[src/rtl/mac_seq_ctrl.sv]
// Sequencer for a three-lane 8x8 MAC array: clears the lane accumulators, streams
// operand beats onto the lanes, waits out the MAC latency, then reports the lane sum.
module mac_seq_ctrl #(
  parameter int LEN_W   = 4,
  parameter int MAC_LAT = 1
) (
  input  logic             clk,
  input  logic             rst_n,
  input  logic             start,
  input  logic [LEN_W-1:0] len,
  input  logic             abort,
  output logic             busy,
  output logic             err,
  input  logic             in_valid,
  output logic             in_ready,
  input  logic [23:0]      in_a,
  input  logic [23:0]      in_b,
  output logic [23:0]      lane_a,
  output logic [23:0]      lane_b,
  output logic             acc_clr,
  output logic             acc_en,
  input  logic [47:0]      acc_in,
  output logic             out_valid,
  input  logic             out_ready,
  output logic [17:0]      out_sum
);

  typedef enum logic [2:0] {IDLE, CLEAR, RUN, DRAIN, DONE} state_t;

  localparam logic [2:0] DRAIN_LAST = 3'(MAC_LAT);

  state_t           state, state_nxt;
  logic [LEN_W-1:0] len_q;
  logic [LEN_W-1:0] cnt_q;
  logic [2:0]       drain_q;
  logic             vld_p1;
  logic             start_ok;
  logic             start_bad;
  logic             beat_acc;
  logic             last_beat;
  logic             drain_end;

  function automatic logic [17:0] lane_sum(input logic [47:0] acc);
    return {2'b00, acc[15:0]} + {2'b00, acc[31:16]} + {2'b00, acc[47:32]};
  endfunction

  assign busy      = (state != IDLE);
  assign acc_clr   = (state == CLEAR);
  assign out_valid = (state == DONE);
  assign in_ready  = (state == RUN) && (cnt_q < len_q);
  assign acc_en    = vld_p1;

  // Abort outranks every other event, so it masks starts, beats and the sum capture.
  assign start_ok  = !abort && (state == IDLE) && start && (len != '0);
  assign start_bad = !abort && (state == IDLE) && start && (len == '0);
  assign beat_acc  = !abort && in_valid && in_ready;
  assign last_beat = beat_acc && (cnt_q == len_q - 1'b1);
  assign drain_end = !abort && (state == DRAIN) && (drain_q == DRAIN_LAST);

  always_comb begin
    state_nxt = state;
    if (abort) begin
      state_nxt = IDLE;
    end else begin
      case (state)
        IDLE:    if (start_ok) state_nxt = CLEAR;
        CLEAR:   state_nxt = RUN;
        RUN:     if (last_beat) state_nxt = DRAIN;
        DRAIN:   if (drain_end) state_nxt = DONE;
        DONE:    if (out_ready) state_nxt = IDLE;
        default: state_nxt = IDLE;
      endcase
    end
  end

  always_ff @(posedge clk or negedge rst_n) begin
    if (!rst_n) begin
      state   <= IDLE;
      len_q   <= '0;
      cnt_q   <= '0;
      drain_q <= '0;
      err     <= 1'b0;
    end else begin
      state <= state_nxt;
      err   <= start_bad;
      if (start_ok) begin
        len_q <= len;
        cnt_q <= '0;
      end else if (beat_acc) begin
        cnt_q <= cnt_q + 1'b1;
      end
      // DRAIN is entered on the cycle of the final acc_en; count MAC_LAT more cycles.
      if ((state == DRAIN) && (state_nxt == DRAIN)) drain_q <= drain_q + 1'b1;
      else                                          drain_q <= '0;
    end
  end

  // p0 -> p1: accepted beat lands on the lanes together with its accumulate strobe
  always_ff @(posedge clk or negedge rst_n) begin
    if (!rst_n) begin
      vld_p1 <= 1'b0;
      lane_a <= '0;
      lane_b <= '0;
    end else begin
      vld_p1 <= beat_acc;
      if (beat_acc) begin
        lane_a <= in_a;
        lane_b <= in_b;
      end
    end
  end

  // accumulator settle -> result register, held through DONE
  always_ff @(posedge clk or negedge rst_n) begin
    if (!rst_n) begin
      out_sum <= '0;
    end else if (drain_end) begin
      out_sum <= lane_sum(acc_in);
    end
  end

endmodule

[config.mk]
export PLATFORM = ihp-sg13g2
export DESIGN_NAME = mac_seq_ctrl
export DESIGN_NICKNAME = d
export VERILOG_FILES = /design/src/rtl/mac_seq_ctrl.sv
export SDC_FILE = /design/constraint.sdc
export NUM_CORES = 1
export LEC_CHECK = 0
export BUFFER_PORTS_ARGS = -buffer_cell sg13g2_buf_2
export CAP_MARGIN = 20
export CORE_MARGIN = 20
export CORE_UTILIZATION = 53
export DETAILED_ROUTE_END_ITERATION = 8
export GPL_TIMING_DRIVEN = 0
export PLACE_DENSITY_LB_ADDON = 0.1
export SYNTH_ARGS = -nofsm -noshare
export SYNTH_HDL_FRONTEND = slang
export SYNTH_SLANG_ARGS = --single-unit
[constraint.sdc]
create_clock -name clk -period 3.7 [get_ports clk]
set_input_delay 0.925 -clock clk [delete_from_list [all_inputs] [get_ports clk]]
set_output_delay 0.925 -clock clk [all_outputs]
set_load 0.02 [all_outputs]
[ihp-sg13g2_excerpts/config.mk]
# Excerpt of ihp-sg13g2/config.mk
# A value set with ?= is a default, which the design's own settings replace.
export DONT_USE_CELLS += \
sg13g2_lgcp_1 \
sg13g2_sighold \
sg13g2_slgcp_1 \
sg13g2_dfrbp_2
export IO_PLACER_V ?= Metal2
export IO_PLACER_H ?= Metal3
export MIN_ROUTING_LAYER    ?= Metal2
export MAX_ROUTING_LAYER    ?= Metal5
[ihp-sg13g2_excerpts/tech.lef]
# Excerpt of ihp-sg13g2/lef/sg13g2_tech.lef
LAYER Metal1
  TYPE ROUTING ;
  DIRECTION HORIZONTAL ;
  PITCH 0.42 ;
  WIDTH 0.16 ;
END Metal1
LAYER Metal2
  TYPE ROUTING ;
  DIRECTION VERTICAL ;
  PITCH 0.48 ;
  WIDTH 0.20 ;
END Metal2
LAYER Metal3
  TYPE ROUTING ;
  DIRECTION HORIZONTAL ;
  PITCH 0.42 ;
  WIDTH 0.20 ;
END Metal3
LAYER Metal4
  TYPE ROUTING ;
  DIRECTION VERTICAL ;
  PITCH 0.48 ;
  WIDTH 0.20 ;
END Metal4
LAYER Metal5
  TYPE ROUTING ;
  DIRECTION HORIZONTAL ;
  PITCH 0.42 ;
  WIDTH 0.20 ;
END Metal5
# Excerpt of ihp-sg13g2/lef/sg13g2_stdcell.lef
SITE CoreSite
  CLASS CORE ;
  SIZE 0.48 BY 3.78 ;
END CoreSite
[ihp-sg13g2_excerpts/setRC.tcl]
# Excerpt of ihp-sg13g2/setRC.tcl
# kohm/um and pF/um, for estimates until the routed wires are extracted.
set_layer_rc -layer Metal2 -resistance 2.53519E-03 -capacitance 1.69121E-04
set_layer_rc -layer Metal3 -resistance 1.54329E-03 -capacitance 1.82832E-04
set_layer_rc -layer Metal4 -resistance 6.31424E-04 -capacitance 1.66454E-04
set_layer_rc -layer Metal5 -resistance 6.84051E-04 -capacitance 8.57431E-05
set_wire_rc -signal -resistance 2.07259E-03 -capacitance 1.73072E-04
set_wire_rc -clock -resistance 2.48603E-03 -capacitance 1.44812E-04
[ihp-sg13g2_excerpts/cells.lib]
/* An excerpt, not the whole library; the values are those that the flow read. Cells: for some kinds
   of gate, the type with the most total area after synthesis of the first run. Some cells of the
   worst setup path after synthesis of the first run are included. Some of that path's arcs have
   their delay table, with only the index points near the path's slews and loads. Where several
   tables fit an arc's edges, the slowest sets its delay; tables that set no delay on this path are
   left out. Further tables are examples, with their first few index points only. Everything else is
   left out. */
/* ihp-sg13g2/lib/sg13g2_stdcell_typ_1p20V_25C.lib */
library (sg13g2_stdcell_typ_1p20V_25C) {
  delay_model : table_lookup;
  capacitive_load_unit (1,pf);
  leakage_power_unit : "1pW";
  time_unit : "1ns";
  voltage_unit : "1V";
  input_threshold_pct_fall : 50;
  input_threshold_pct_rise : 50;
  nom_temperature : 25;
  nom_voltage : 1.2;
  output_threshold_pct_fall : 50;
  output_threshold_pct_rise : 50;
  slew_lower_threshold_pct_fall : 20;
  slew_lower_threshold_pct_rise : 20;
  slew_upper_threshold_pct_fall : 80;
  slew_upper_threshold_pct_rise : 80;
  operating_conditions (sg13g2_stdcell_typ_1p20V_25C) {
    process : 1;
    temperature : 25;
    voltage : 1.2;
  }
  lu_table_template (TIMING_DELAY_7x7ds1) {
    variable_1 : input_net_transition;
    variable_2 : total_output_net_capacitance;
  }
  power_lut_template (passive_POWER_7x1ds1) {
    variable_1 : input_transition_time;
  }
  cell (sg13g2_a21o_1) {
    area : 12.7008;
    pin (X) {
      direction : "output";
      function : "((A1*A2)+B1)";
      timing () {
        related_pin : "A2";
        timing_sense : positive_unate;
        timing_type : combinational;
        when : "!B1";
        cell_rise (TIMING_DELAY_7x7ds1) {
          index_1 ("0.0186, 0.0966");
          index_2 ("0.001, 0.0234");
          values ( \
            "0.0846909, 0.155278", \
            "0.117911, 0.188922" \
          );
        }
      }
    }
    pin (A1) {
      direction : "input";
      capacitance : 0.00271758;
    }
    pin (A2) {
      direction : "input";
      capacitance : 0.00280734;
    }
    pin (B1) {
      direction : "input";
      capacitance : 0.00263163;
    }
  }
  cell (sg13g2_a21oi_1) {
    area : 9.072;
    cell_leakage_power : 114.477;
    pin (Y) {
      direction : "output";
      function : "!((A1*A2)+B1)";
    }
    pin (A1) {
      direction : "input";
      capacitance : 0.00301392;
    }
    pin (A2) {
      direction : "input";
      capacitance : 0.00304949;
    }
    pin (B1) {
      direction : "input";
      capacitance : 0.00287829;
    }
  }
  cell (sg13g2_dfrbpq_1) {
    area : 48.9888;
    cell_leakage_power : 510.516;
    pin (Q) {
      direction : "output";
      function : "IQ";
    }
    pin (CLK) {
      direction : "input";
      capacitance : 0.00276968;
      internal_power () {
        rise_power (passive_POWER_7x1ds1) {
          index_1 ("0.0186, 0.0966, 0.174");
          values ( \
            "0.0110468, 0.0106605, 0.0106869" \
          );
        }
      }
    }
    pin (D) {
      direction : "input";
      capacitance : 0.00141962;
    }
    pin (RESET_B) {
      direction : "input";
      capacitance : 0.00508666;
    }
    ff (IQ,IQN) {
      clear : "RESET_B'";
      clocked_on : "CLK";
      next_state : "D";
    }
  }
  cell (sg13g2_mux2_1) {
    area : 18.144;
    cell_leakage_power : 246.339;
    pin (X) {
      direction : "output";
      function : "(!S*A0)+(S*A1)";
      timing () {
        related_pin : "S";
        timing_sense : negative_unate;
        timing_type : combinational;
        when : "(A0 * !A1)";
        cell_fall (TIMING_DELAY_7x7ds1) {
          index_1 ("0.0186, 0.0966, 0.174, 0.3294, 0.6408");
          index_2 ("0.001, 0.0234");
          values ( \
            "0.138607, 0.204684", \
            "0.171992, 0.237997", \
            "0.193266, 0.259153", \
            "0.223782, 0.289763", \
            "0.268417, 0.334422" \
          );
        }
      }
    }
    pin (A0) {
      direction : "input";
      capacitance : 0.00278055;
    }
    pin (A1) {
      direction : "input";
      capacitance : 0.00288461;
    }
    pin (S) {
      direction : "input";
      capacitance : 0.00505031;
    }
  }
  cell (sg13g2_nor2_1) {
    area : 7.2576;
    cell_leakage_power : 82.9235;
    pin (Y) {
      direction : "output";
      function : "!(A+B)";
    }
    pin (A) {
      direction : "input";
      capacitance : 0.00304068;
    }
    pin (B) {
      direction : "input";
      capacitance : 0.00291906;
    }
  }
  cell (sg13g2_nor3_2) {
    area : 16.3296;
    pin (Y) {
      direction : "output";
      function : "!(A+B+C)";
      timing () {
        related_pin : "A";
        timing_sense : negative_unate;
        timing_type : combinational;
        cell_rise (TIMING_DELAY_7x7ds1) {
          index_1 ("0.0186, 0.0966");
          index_2 ("0.001, 0.0468, 0.078");
          values ( \
            "0.0698204, 0.274513, 0.411829", \
            "0.0948904, 0.301871, 0.439684" \
          );
        }
      }
    }
    pin (A) {
      direction : "input";
      capacitance : 0.00575969;
    }
    pin (B) {
      direction : "input";
      capacitance : 0.0057518;
    }
    pin (C) {
      direction : "input";
      capacitance : 0.00557185;
    }
  }
  cell (sg13g2_xnor2_1) {
    area : 14.5152;
    cell_leakage_power : 194.767;
    pin (Y) {
      direction : "output";
      function : "!(A^B)";
      timing () {
        related_pin : "A";
        timing_sense : positive_unate;
        timing_type : combinational;
        when : "B";
        cell_rise (TIMING_DELAY_7x7ds1) {
          index_1 ("0.0186, 0.0966");
          index_2 ("0.001, 0.0234");
          values ( \
            "0.0729248, 0.140903", \
            "0.10391, 0.172873" \
          );
        }
      }
    }
    pin (A) {
      direction : "input";
      capacitance : 0.00562179;
    }
    pin (B) {
      direction : "input";
      capacitance : 0.00508831;
    }
  }
}
* Word level (Yosys, flattened, before mapping)
Index checks and enable logic that the tools add are counted.
** Word-level totals
- Word-level logic and storage cells :: 48
- Register bits after elaboration :: 82
- Input port bits :: 106
** Cells by class
- $lt $le $gt $ge :: 1
- Reduce and logical (&&, ||, !) cells :: 17
- Equal/unequal tests :: 7
- Multiplexer cells :: 9
- Add/subtract/negate cells :: 5
** Operator list (count)
- 17-bit by 16-bit adder with 18-bit output :: 1
- 3-bit 2-to-1 mux :: 6
- 16-bit by 16-bit adder with 17-bit output :: 1
- 3-bit case mux with 5 select lines :: 1
- 1-bit logical AND :: 11
- 3-bit by 2-bit == test with 1-bit output (second input constant) :: 3
- 4-bit 2-to-1 mux :: 2
- 3-bit by 1-bit == test with 1-bit output (second input constant) :: 2
- 4-bit by 1-bit adder with 4-bit output (second input constant) :: 1
- 4-bit == test :: 1
- 4-bit logical NOT :: 1
- 4-bit < comparator :: 1
- 4-bit nonzero test :: 1
- 4-bit by 1-bit subtractor with 4-bit output (second input constant) :: 1
- 3-bit by 1-bit adder with 3-bit output (second input constant) :: 1
- 3-bit == test (second input constant) :: 1
- 3-bit logical NOT :: 1
- 3-bit nonzero test :: 1
- 2-bit nonzero test :: 1
- 1-bit logical NOT :: 1

* Logic depth before layout (Yosys ltp)
Gate-level depths: netlist of the first run.
- Depth after elaboration :: 10
- Depth in mapped cells :: 16
- Depth with buffers taken out :: 13

* Least setup slack after synthesis of the first run
Ideal clock, no wire load.
- Path type :: input to register
- From :: in acc_in[26]
- To :: reg out_sum[16]
- Arrival time :: 2.918 ns
- Required time :: 3.583 ns
- Setup time :: 0.117 ns
- Cell stages on the path :: 15
- Buffers on the path :: 2
- Slack :: 0.665 ns
- Cells stage by stage :: xnor2_1 -> xnor2_1 -> mux2_1 -> a221oi_1 -> nor3_1 -> a221oi_1 -> buf_4 -> a21oi_2 -> nor3_2 -> o21ai_1 -> a221oi_1 -> buf_4 -> mux2_1 -> nor3_1 -> a21o_1
** On the way
- Longest elaborated chain between the ends :: 2
** Ends and longest elaborated chain
- start, declared :: RTL line 22 : input logic [47:0] acc_in,
- 16-bit by 16-bit adder with 17-bit output :: RTL line 44 : return {2'b00, acc[15:0]} + {2'b00, acc[31:16]} + {2'b00, acc[47:32]};
- 17-bit by 16-bit adder with 18-bit output :: RTL line 44
- end signal, assigned :: RTL line 118 : out_sum <= lane_sum(acc_in);
- end, declared :: RTL line 25 : output logic [17:0] out_sum
No other way between the ends.
A chain may end at the register's enable or synchronous reset.

* Worst setup path in the final report of the first run
Same ends and word-level chain as after synthesis.

* Use of the excerpt's cells after synthesis of the first run
** Instances and area
- dfrbpq_1 :: count 82, total area 4017.1 um^2
- mux2_1 :: count 62, total area 1124.9 um^2
- xnor2_1 :: count 48, total area 696.7 um^2
- nor2_1 :: count 64, total area 464.5 um^2
- a21oi_1 :: count 50, total area 453.6 um^2
- a21o_1 :: count 11, total area 139.7 um^2
- nor3_2 :: count 1, total area 16.3 um^2
- other types (24) :: count 246, total area 2302.1 um^2
- total :: count 564, total area 9215.0 um^2

* Worst setup path after synthesis of the first run, arc by arc
Ideal clock, no wire load.
** Launch
- Path type :: input to register
- Arrival at the input port :: 0.9250 ns
** Arcs
- xnor2_1 :: timing arc A->Y, edge in and out rise->rise, input slew 0.0000 ns, output load 0.0051 pF, arc delay 0.0780 ns, arrival at the output 1.0030 ns
- xnor2_1 :: timing arc B->Y, edge in and out rise->rise, input slew 0.0707 ns, output load 0.0292 pF, arc delay 0.2378 ns, arrival at the output 1.2408 ns
- mux2_1 :: timing arc S->X, edge in and out rise->fall, input slew 0.2671 ns, output load 0.0030 pF, arc delay 0.2173 ns, arrival at the output 1.4580 ns
- a221oi_1 :: timing arc B2->Y, edge in and out fall->rise, input slew 0.0359 ns, output load 0.0060 pF, arc delay 0.1584 ns, arrival at the output 1.6165 ns
- nor3_1 :: timing arc B->Y, edge in and out rise->fall, input slew 0.1445 ns, output load 0.0030 pF, arc delay 0.0723 ns, arrival at the output 1.6888 ns
- a221oi_1 :: timing arc A2->Y, edge in and out fall->rise, input slew 0.0478 ns, output load 0.0039 pF, arc delay 0.1555 ns, arrival at the output 1.8443 ns
- buf_4 :: timing arc A->X, edge in and out rise->rise, input slew 0.1187 ns, output load 0.0323 pF, arc delay 0.1472 ns, arrival at the output 1.9915 ns
- a21oi_2 :: timing arc A2->Y, edge in and out rise->fall, input slew 0.0524 ns, output load 0.0058 pF, arc delay 0.0635 ns, arrival at the output 2.0550 ns
- nor3_2 :: timing arc A->Y, edge in and out fall->rise, input slew 0.0620 ns, output load 0.0129 pF, arc delay 0.1374 ns, arrival at the output 2.1923 ns
- o21ai_1 :: timing arc A1->Y, edge in and out rise->fall, input slew 0.1205 ns, output load 0.0030 pF, arc delay 0.0879 ns, arrival at the output 2.2802 ns
- a221oi_1 :: timing arc A1->Y, edge in and out fall->rise, input slew 0.0575 ns, output load 0.0039 pF, arc delay 0.1466 ns, arrival at the output 2.4269 ns
- buf_4 :: timing arc A->X, edge in and out rise->rise, input slew 0.1189 ns, output load 0.0283 pF, arc delay 0.1439 ns, arrival at the output 2.5708 ns
- mux2_1 :: timing arc S->X, edge in and out rise->fall, input slew 0.0487 ns, output load 0.0028 pF, arc delay 0.1569 ns, arrival at the output 2.7277 ns
- nor3_1 :: timing arc C->Y, edge in and out fall->rise, input slew 0.0359 ns, output load 0.0028 pF, arc delay 0.0772 ns, arrival at the output 2.8048 ns
- a21o_1 :: timing arc A2->X, edge in and out rise->rise, input slew 0.0830 ns, output load 0.0014 pF, arc delay 0.1134 ns, arrival at the output 2.9182 ns
** End of the path
- Arrival time :: 2.9182 ns
- Required time :: 3.5832 ns
- Slack :: 0.6650 ns

==> flow_summary.ini, run 1 <==
[setup_path]
crit_path_frequent_cell = a221oi_1
r2r-end = lane_b[5]
path_depth = 17
endpoint_kind = flip-flop
worstSetupStartpointType = primary input
cp_top_family = compound AO/OA/AOI/OAI gates
cp.required_ps = 3920
rrSetupSlack_ps = 1850
r2r_cells = 12
cp_data_arrival_time_ps = 3490
cp_max_fo = 8
cpPeakStageDelay_ps = 330
cp.buffers_inverters = 4
path_cells = buf_2, xnor2_1, xnor2_1, mux2_1, a221oi_1, nor3_1, a221oi_1, buf_4, buf_1, a21oi_2, nor3_2, o21ai_1, a221oi_1, buf_4, mux2_1, nor3_1, a21o_1
r2r-start = cnt_q[0]
critPathKind = in -> reg
critPathSlowestCell = xnor2_1

[route]
drt_pre_antenna_iters = 4
routedWlPerCell_um = 26.1
wl_metal2_um = 11400
wl_metal4_um = 220
drt_first_iter_violations = 225
finalWirelength_um = 20500
vias = 4521
metal3WireLength_um = 8840
ant_nets = 0
viasPerCell = 5.77
drc = 0

[yosys]
ys_top_cells_by_area = dfrbpq_1, mux2_1, xnor2_1
synth.top_cell.area_share = 0.436
synth.distinct_cells = 31
synth_comb_area_leader = simple AND/OR/NAND/NOR gates
synth_area_um2 = 9220
synthCells = 564
synth_compound_area_frac = 0.126
syn_area_per_cell_um2 = 16.3
yosysWarnings = 1
synth-simple-area-share = 0.176
synth_mux_area_frac = 0.122
synth_nets = 670
synth_seq_cells = 82
yosysTopAreaCell = dfrbpq_1
seq_area_frac_synth = 0.436
synthXorXnorAreaFrac = 0.101

[sta]
clock.fmax_mhz = 306
hold_violations = 0
whs_ps = 296
setup_viol_count_final = 0
setup_tns_ps = 0
drv_fanout = 1
fin_worst_skew_ps = 3.48
min_period_ps = 3270
fin_crit_sh = 0.883
max_slew_margin = 0.848
maxSlewViolCount = 0
worst_pin_slew_ps = 381
rsz0062_at_grt = no

[clock_network]
clockRootBuffer = buf_4
clock_latency_ps = 340
htreeDepth = 4
cts.path.max_buffers = 2
hold_buffers = 0
cts_buffers = 17
cts_setup_buffers = 0
cts_tree = done
cts_resized = 0
numClockSinks = 82
path_clk_slew_ps = 40

[pwr]
leakage_nw = 416
power.density_nw_per_um2 = 243
ir_worst_vdd_v = 0.00535

[hold_path]
hold_depth = 2
hp-class = reg -> reg
whs_endpoint = out_sum[17]
min_from = out_sum[17]

[place]
portBuffers = 160
gp_congestion = 0.518
post-place-cells = 753
hpwl_um = 16800

[cells_and_area]
final_core_util = 0.671
area_growth_pct = 23.1
instances_no_fill = 784
fillers = 866
fin_nets = 878
seqCellArea_um2 = 4020
drive_gt1_frac = 0.236
multi_input_area_um2 = 4840
antenna_cells = 0

[global_route]
grt_pass1_vias = 4647
antenna_found_initial = 0
grt_use_total = 0.0929
grt_max_degree = 17
gr-total-overflow = 0
grt_first_pass_wirelength_um = 30900

[run]
drv_cap = 0

[floorplanning]
fp.dieW_um = 172
ios = 178
die_height_um = 172
core_area_um2 = 16900
die_area_um2 = 29500
initial_core_util = 0.545
tap-cell-count = 0
row_count = 34

[status]
violations = fanout limit
status = complete, but fails checks
-- report_power, final --
part / switching [W] / internal (W) / total, W
sequential: 0.0000601 / 0.00144 / 0.00150
clock: 0.000233 / 0.000337 / 0.000571
combinational: 0.000366 / 0.000317 / 0.000683
-- per-layer routing --
metal / global-route usage / share of wire
Metal4: 0 / 0.011
Metal5: 0 / 0.000049
Metal2: 0.245 / 0.56
Metal3: 0.139 / 0.43
-- placed cells by master, fill, tap and decap left out, types with 17 or more instances in the layout --
| cell | instances |
|---|---|
| a21oi_1 | 50 |
| buf_8 | 17 |
| o21ai_1 | 38 |
| buf_1 | 58 |
| nor2_1 | 64 |
| dfrbpq_1 | 82 |
| inv_1 | 29 |
| buf_2 | 162 |
| xnor2_1 | 48 |
| mux2_1 | 62 |
| and2_1 | 18 |
| nand2_1 | 36 |
-- worst max path at each step --
stage	start	endpoint
global placement	acc_in[26]	out_sum[16]
detailed placement	acc_in[26]	out_sum[16]
global route	acc_in[26]	out_sum[16]
floorplan	acc_in[26]	out_sum[16]
finish	acc_in[26]	out_sum[16]
CTS	acc_in[26]	out_sum[16]
-- through the flow --
stage / instance area [um2] / total power, W / setup WS [ps]
final: 11300 / 0.00276 / 432
after CTS: 11300 / 0.00277 / 449
after global routing: 11300 / 0.00287 / 312
after floorplan: 9220 / 0.00192 / 665
after global placement: 10700 / 0.00217 / 322
after detailed placement: 10900 / 0.00219 / 116
-- area by class of cell --
type,instances,area share
buffer,34,0.0248
clock buffer,17,0.0345
clock inverter,14,0.00672
inverter,15,0.00720
multi-input combinational,433,0.426
sequential,82,0.354
timing repair buffer,189,0.146
-- tightest hold or removal path: stages (launching register included) --
cell      delay (ps)
dfrbpq_1         180
inv_1             40
a21oi_1           50
-- cell usage after synthesis --
cell      number
a21o_1        11
a21oi_1       50
a21oi_2        2
a221oi_1       6
a22oi_1       10
and2_1        18
and3_1         4
and4_1         1
buf_1         29
buf_2          2
buf_4          2
buf_8          1
dfrbpq_1      82
inv_1         15
mux2_1        62
nand2_1       36
nand2b_1      13
nand3_1       10
nand3b_1       4
nand4_1        3
nor2_1        64
nor2b_1        9
nor3_1        11
nor3_2         1
nor4_1         6
o21ai_1       38
or2_1          6
or3_1          2
or4_1          2
xnor2_1       48
xor2_1        16
-- flip-flops by register name, indices dropped and copies added, names as in the netlist --
name / cells
acc_en: 1
cnt_q: 4
drain_q: 3
err: 1
lane_a: 24
lane_b: 24
len_q: 4
out_sum: 18
state: 3
-- cells by family after synthesis --
logic type | count (synthesis)
simple gates | 190
compound gates | 117
flops | 82
xor+xnor | 64
mux | 62
buf+inv | 49
Power figures use the tool's default switching activity.
==> inputs of run 2 (changes only) <==
--- a/config.mk
+++ b/config.mk
@@ -12,6 +12,7 @@
 export DETAILED_ROUTE_END_ITERATION = 8
 export GPL_TIMING_DRIVEN = 0
 export PLACE_DENSITY_LB_ADDON = 0.1
+export REMOVE_ABC_BUFFERS = 1
 export SYNTH_ARGS = -nofsm -noshare
 export SYNTH_HDL_FRONTEND = slang
 export SYNTH_SLANG_ARGS = --single-unit
==> run 2 against run 1 <==
Effect of this change:
- the run still ends with fanout limit unresolved
- worst setup slack improved by 24 ps
- global-route usage about the same
- power about the same
- clock skew increased by 1.5 ps
- clock power increased by 1%
- fmax increased by 0.75%
- cell count decreased by 1.3%
- critical path type unchanged
- largest power group unchanged
==> flow_summary.ini, run 2 (synthesis gave the netlist of run 1 again) <==
[setup_path]
critPathKind = in -> reg
endpoint_kind = flip-flop
cp_max_fo = 8
cp_data_arrival_time_ps = 3470
r2r_cells = 12
cp.required_ps = 3920
worstSetupStartpointType = primary input

[status]
violations = fanout limit
status = complete, but fails checks

[route]
routedWlPerCell_um = 26.2
ant_nets = 0
vias = 4554
drt_first_iter_violations = 221
wl_metal4_um = 441
drc = 0
wl_metal2_um = 11100
drt_pre_antenna_iters = 4
finalWirelength_um = 20200
viasPerCell = 5.88
metal3WireLength_um = 8720

[cells_and_area]
top_regs = lane_a x24, lane_b x24, out_sum x18
fin_nets = 868
multi_input_area_um2 = 4840
fillers = 870
area_growth_pct = 22.3
seqCellArea_um2 = 4020
antenna_cells = 0
layout_common_cells = buf_2, dfrbpq_1, nor2_1
final_common_cell = buf_2
instances_no_fill = 774
drive_gt1_frac = 0.256

[clock_network]
clockRootBuffer = buf_4
htreeDepth = 4
cts_resized = 0
numClockSinks = 82
cts_setup_buffers = 0
clock_latency_ps = 340
cts_buffers = 17
hold_buffers = 0
cts_tree = done
cts.path.max_buffers = 2
path_clk_slew_ps = 40

[sta]
setup_viol_count_final = 0
whs_ps = 301
fin_crit_sh = 0.876
clock.fmax_mhz = 308
min_period_ps = 3240
rsz0062_at_grt = no
maxSlewViolCount = 0
drv_fanout = 1
worst_pin_slew_ps = 361
hold_violations = 0
fin_worst_skew_ps = 4.98
max_slew_margin = 0.856
setup_tns_ps = 0

[floorplanning]
row_count = 34
core_area_um2 = 16900
initial_core_util = 0.545
ios = 178
die_area_um2 = 29500
tap-cell-count = 0
die_height_um = 172
fp.dieW_um = 172

[global_route]
gr-total-overflow = 0
grt_use_total = 0.0933
grt_first_pass_wirelength_um = 31000
antenna_found_initial = 0
grt_max_degree = 17
grt_pass1_vias = 4656

[place]
gp_congestion = 0.524
hpwl_um = 16800
post-place-cells = 740
portBuffers = 177

[pwr]
leakage_nw = 421
power.density_nw_per_um2 = 244
ir_worst_vdd_v = 0.00295

[hold_path]
hold_depth = 2
hp-class = reg -> reg

[run]
drv_cap = 0
run 2: changes by cell type in the layout (fill, tap and decap cells not counted), sizes merged:
cell and change:
buf -10
run 2: layout make-up:
cell class | instances | share of cell area
inverters | 15 | 0.00724
repair buffers | 213 | 0.166
clock buffers | 17 | 0.0348
flip-flops and latches | 82 | 0.356
multi-input cells | 433 | 0.429
clock inverters | 14 | 0.00676
run 2: worst max-delay path: stages:
cell,delay (ps)
buf_2,70
xnor2_1,100
xnor2_1,310
mux2_1,250
a221oi_1,180
nor3_1,80
a221oi_1,240
buf_1,230
a21oi_2,100
nor3_2,170
o21ai_1,110
a221oi_1,170
buf_2,150
mux2_1,170
nor3_1,90
a21o_1,120
run 2: worst paths after layout:
check / endpoint / start / slack [ps]
setup / recovery: out_sum[16] / acc_in[26] / 460
hold / removal: out_sum[17] / out_sum[17] / 300
setup reg to reg: lane_b[2] / cnt_q[0] / 1740
hold reg to reg: out_sum[17] / out_sum[17] / 300
max in group asynchronous: lane_a[6] / rst_n / 2110
min in group asynchronous: lane_b[4] / rst_n / 1130
run 2: through the flow:
step / setup slack, ps / total power (W) / utilization / instance area, um2
final: 457 / 0.00276 / 0.667 / 11300
after global routing: 246 / 0.00287 / 0.667 / 11300
after CTS: 228 / 0.00276 / 0.665 / 11200
after detailed placement: -111 / 0.00218 / 0.638 / 10800
after global placement: -252 / 0.00216 / 0.624 / 10500
after floorplan: 307 / 0.00191 / - / 8930
run 2: metal layers:
metal,up-vias,GRT usage,share of wire
Metal4,0,0.00328,0.022
Metal5,-,0,0
Metal1,2405,-,-
Metal2,2061,0.243,0.55
Metal3,88,0.139,0.43
run 2: power breakdown:
part | internal (W) | switching, W
Clock | 0.000337 | 0.000241
Sequential | 0.00144 | 0.0000593
Combinational | 0.000314 | 0.000360
Total | 0.00209 | 0.000661
==> inputs of run 3 (changes only) <==
--- a/config.mk
+++ b/config.mk
@@ -8,7 +8,7 @@
 export BUFFER_PORTS_ARGS = -buffer_cell sg13g2_buf_2
 export CAP_MARGIN = 20
 export CORE_MARGIN = 20
-export CORE_UTILIZATION = 53
+export CORE_UTILIZATION = 48
 export DETAILED_ROUTE_END_ITERATION = 8
 export GPL_TIMING_DRIVEN = 0
 export PLACE_DENSITY_LB_ADDON = 0.1
==> constraint.sdc (replaced) <==
create_clock -name clk -period 2.7 [get_ports clk]
set_input_delay 0.675 -clock clk [delete_from_list [all_inputs] [get_ports clk]]
set_output_delay 0.675 -clock clk [all_outputs]
set_load 0.02 [all_outputs]
==> run 3 against run 2 <==
Effect of this change:
- die area rose by 7.9%
- cell area rose by 1.3%
- the run still ends with fanout limit unresolved
- critical path depth grew 2
- first-iteration DRC count up 13%
- count of clock-buffer cells in the layout unchanged
- non-clock buffer count increased by 15
- core utilization decreased by 4.3 points
- critical endpoint unchanged
==> flow_summary.ini, run 3 (synthesis gave the netlist of run 1 again) <==
[place]
portBuffers = 177
hpwl_um = 16900
post-place-ws_ps = -848
gp_congestion = 0.534
post-place-cells = 741
dpl_cell_area_um2 = 10800

[sta]
fin_worst_skew_ps = 4.80
worst_pin_slew_ps = 317
whs_ps = 293
fin_ws_ps = 80.3
setup_viol_count_final = 0
drv_fanout = 1
fin_crit_sh = 0.970
max_slew_margin = 0.873
hold_violations = 0
maxSlewViolCount = 0
min_period_ps = 2620
clock.fmax_mhz = 382

[pwr]
finalPower_w = 0.00380
leakage_nw = 502
power.density_nw_per_um2 = 333
ir_worst_vdd_v = 0.00318

[floorplanning]
die_area_um2 = 31900
tap-cell-count = 0
die_height_um = 179
initial_core_util = 0.504
ios = 178
fp.dieW_um = 179
core_area_um2 = 18300
row_count = 35

[clock_network]
htreeDepth = 4
cts_buffers = 17
cts_tree = done
clockRootBuffer = buf_4
hold_buffers = 0
cts.path.max_buffers = 2
path_clk_slew_ps = 30
clock_latency_ps = 330
numClockSinks = 82

[cells_and_area]
fin_nets = 883
final_area_um2 = 11400
area_growth_pct = 23.8
drive_gt1_frac = 0.261
antenna_cells = 0
top_regs = lane_a x24, lane_b x24, out_sum x18
instances_no_fill = 789
fillers = 955
seqCellArea_um2 = 4020
layout_common_cells = buf_2, dfrbpq_1, nor2_1
final_common_cell = buf_2
multi_input_area_um2 = 4860

[setup_path]
cp_data_arrival_time_ps = 2840
worstSetupStartpointType = primary input
cp_max_fo = 5
critPathKind = in -> reg
cp.required_ps = 2920
endpoint_kind = flip-flop

[route]
wl_metal2_um = 10800
ant_nets = 0
viasPerCell = 5.89
vias = 4644
finalWirelength_um = 20700
metal3WireLength_um = 9600
drt_pre_antenna_iters = 4
wl_metal4_um = 329
drt_first_iter_violations = 249
drc = 0
routedWlPerCell_um = 26.3

[global_route]
gr-total-overflow = 0
antenna_found_initial = 0
grt_max_degree = 17
grt_first_pass_wirelength_um = 31000
grt_pass1_vias = 4641
grt_use_total = 0.0851

[status]
violations = fanout limit
status = complete, but fails checks

[hold_path]
hp-class = reg -> reg

[run]
drv_cap = 0
run 3: area by class of cell:
class | instances | area share
Multi-Input combinational cell | 433 | 0.426
Sequential cell | 82 | 0.352
Timing Repair Buffer | 228 | 0.174
Clock buffer | 17 | 0.0343
Inverter | 15 | 0.00715
Clock inverter | 14 | 0.00668
run 3: timing repair:
action | CTS | global route
setup buffers | 7 | 11
resized for setup | 1 | 6
pin swaps | 4 | 14
setup endpoints to repair | 4 | 3
run 3: layer usage:
layer,share of wire,vias up,track usage
Metal3,0.46,89,0.138
Metal1,-,2443,-
Metal2,0.52,2112,0.210
Metal4,0.016,0,0
Metal5,0,-,0
run 3: path summary, 6_finish.rpt:
kind	end	startpoint	slack, ps	cells after the start
max in group asynchronous	lane_a[0]	rst_n	1420	4
setup reg to reg	lane_b[2]	cnt_q[0]	750	12
min in group asynchronous	out_sum[17]	rst_n	700	2
hold / removal	out_sum[17]	out_sum[17]	290	2
hold reg to reg	out_sum[17]	out_sum[17]	290	2
setup / recovery	out_sum[16]	acc_in[37]	80	18
run 3: power breakdown:
part	switching [W]	internal (W)
Clock	0.000328	0.000462
Combinational	0.000507	0.000442
Sequential	0.0000798	0.00198
run 3: through the flow:
| stage | setup TNS, ps | util |
|---|---|---|
| after floorplan | -25760 | - |
| after global placement | -53540 | 0.576 |
| after detailed placement | -3150 | 0.590 |
| after CTS | 0 | 0.618 |
| after global routing | -28.5 | 0.624 |
| final | 0 | 0.624 |
run 3: worst max-delay path: stages:
cell	delay (ps)
buf_2	70
xor2_1	140
buf_1	100
buf_1	70
or4_1	150
nand3_1	50
o21ai_1	80
a21o_1	160
a221oi_1	230
buf_1	140
a21oi_2	70
nor3_2	160
o21ai_1	100
a221oi_1	150
buf_2	140
mux2_1	170
nor3_2	70
a21o_1	110
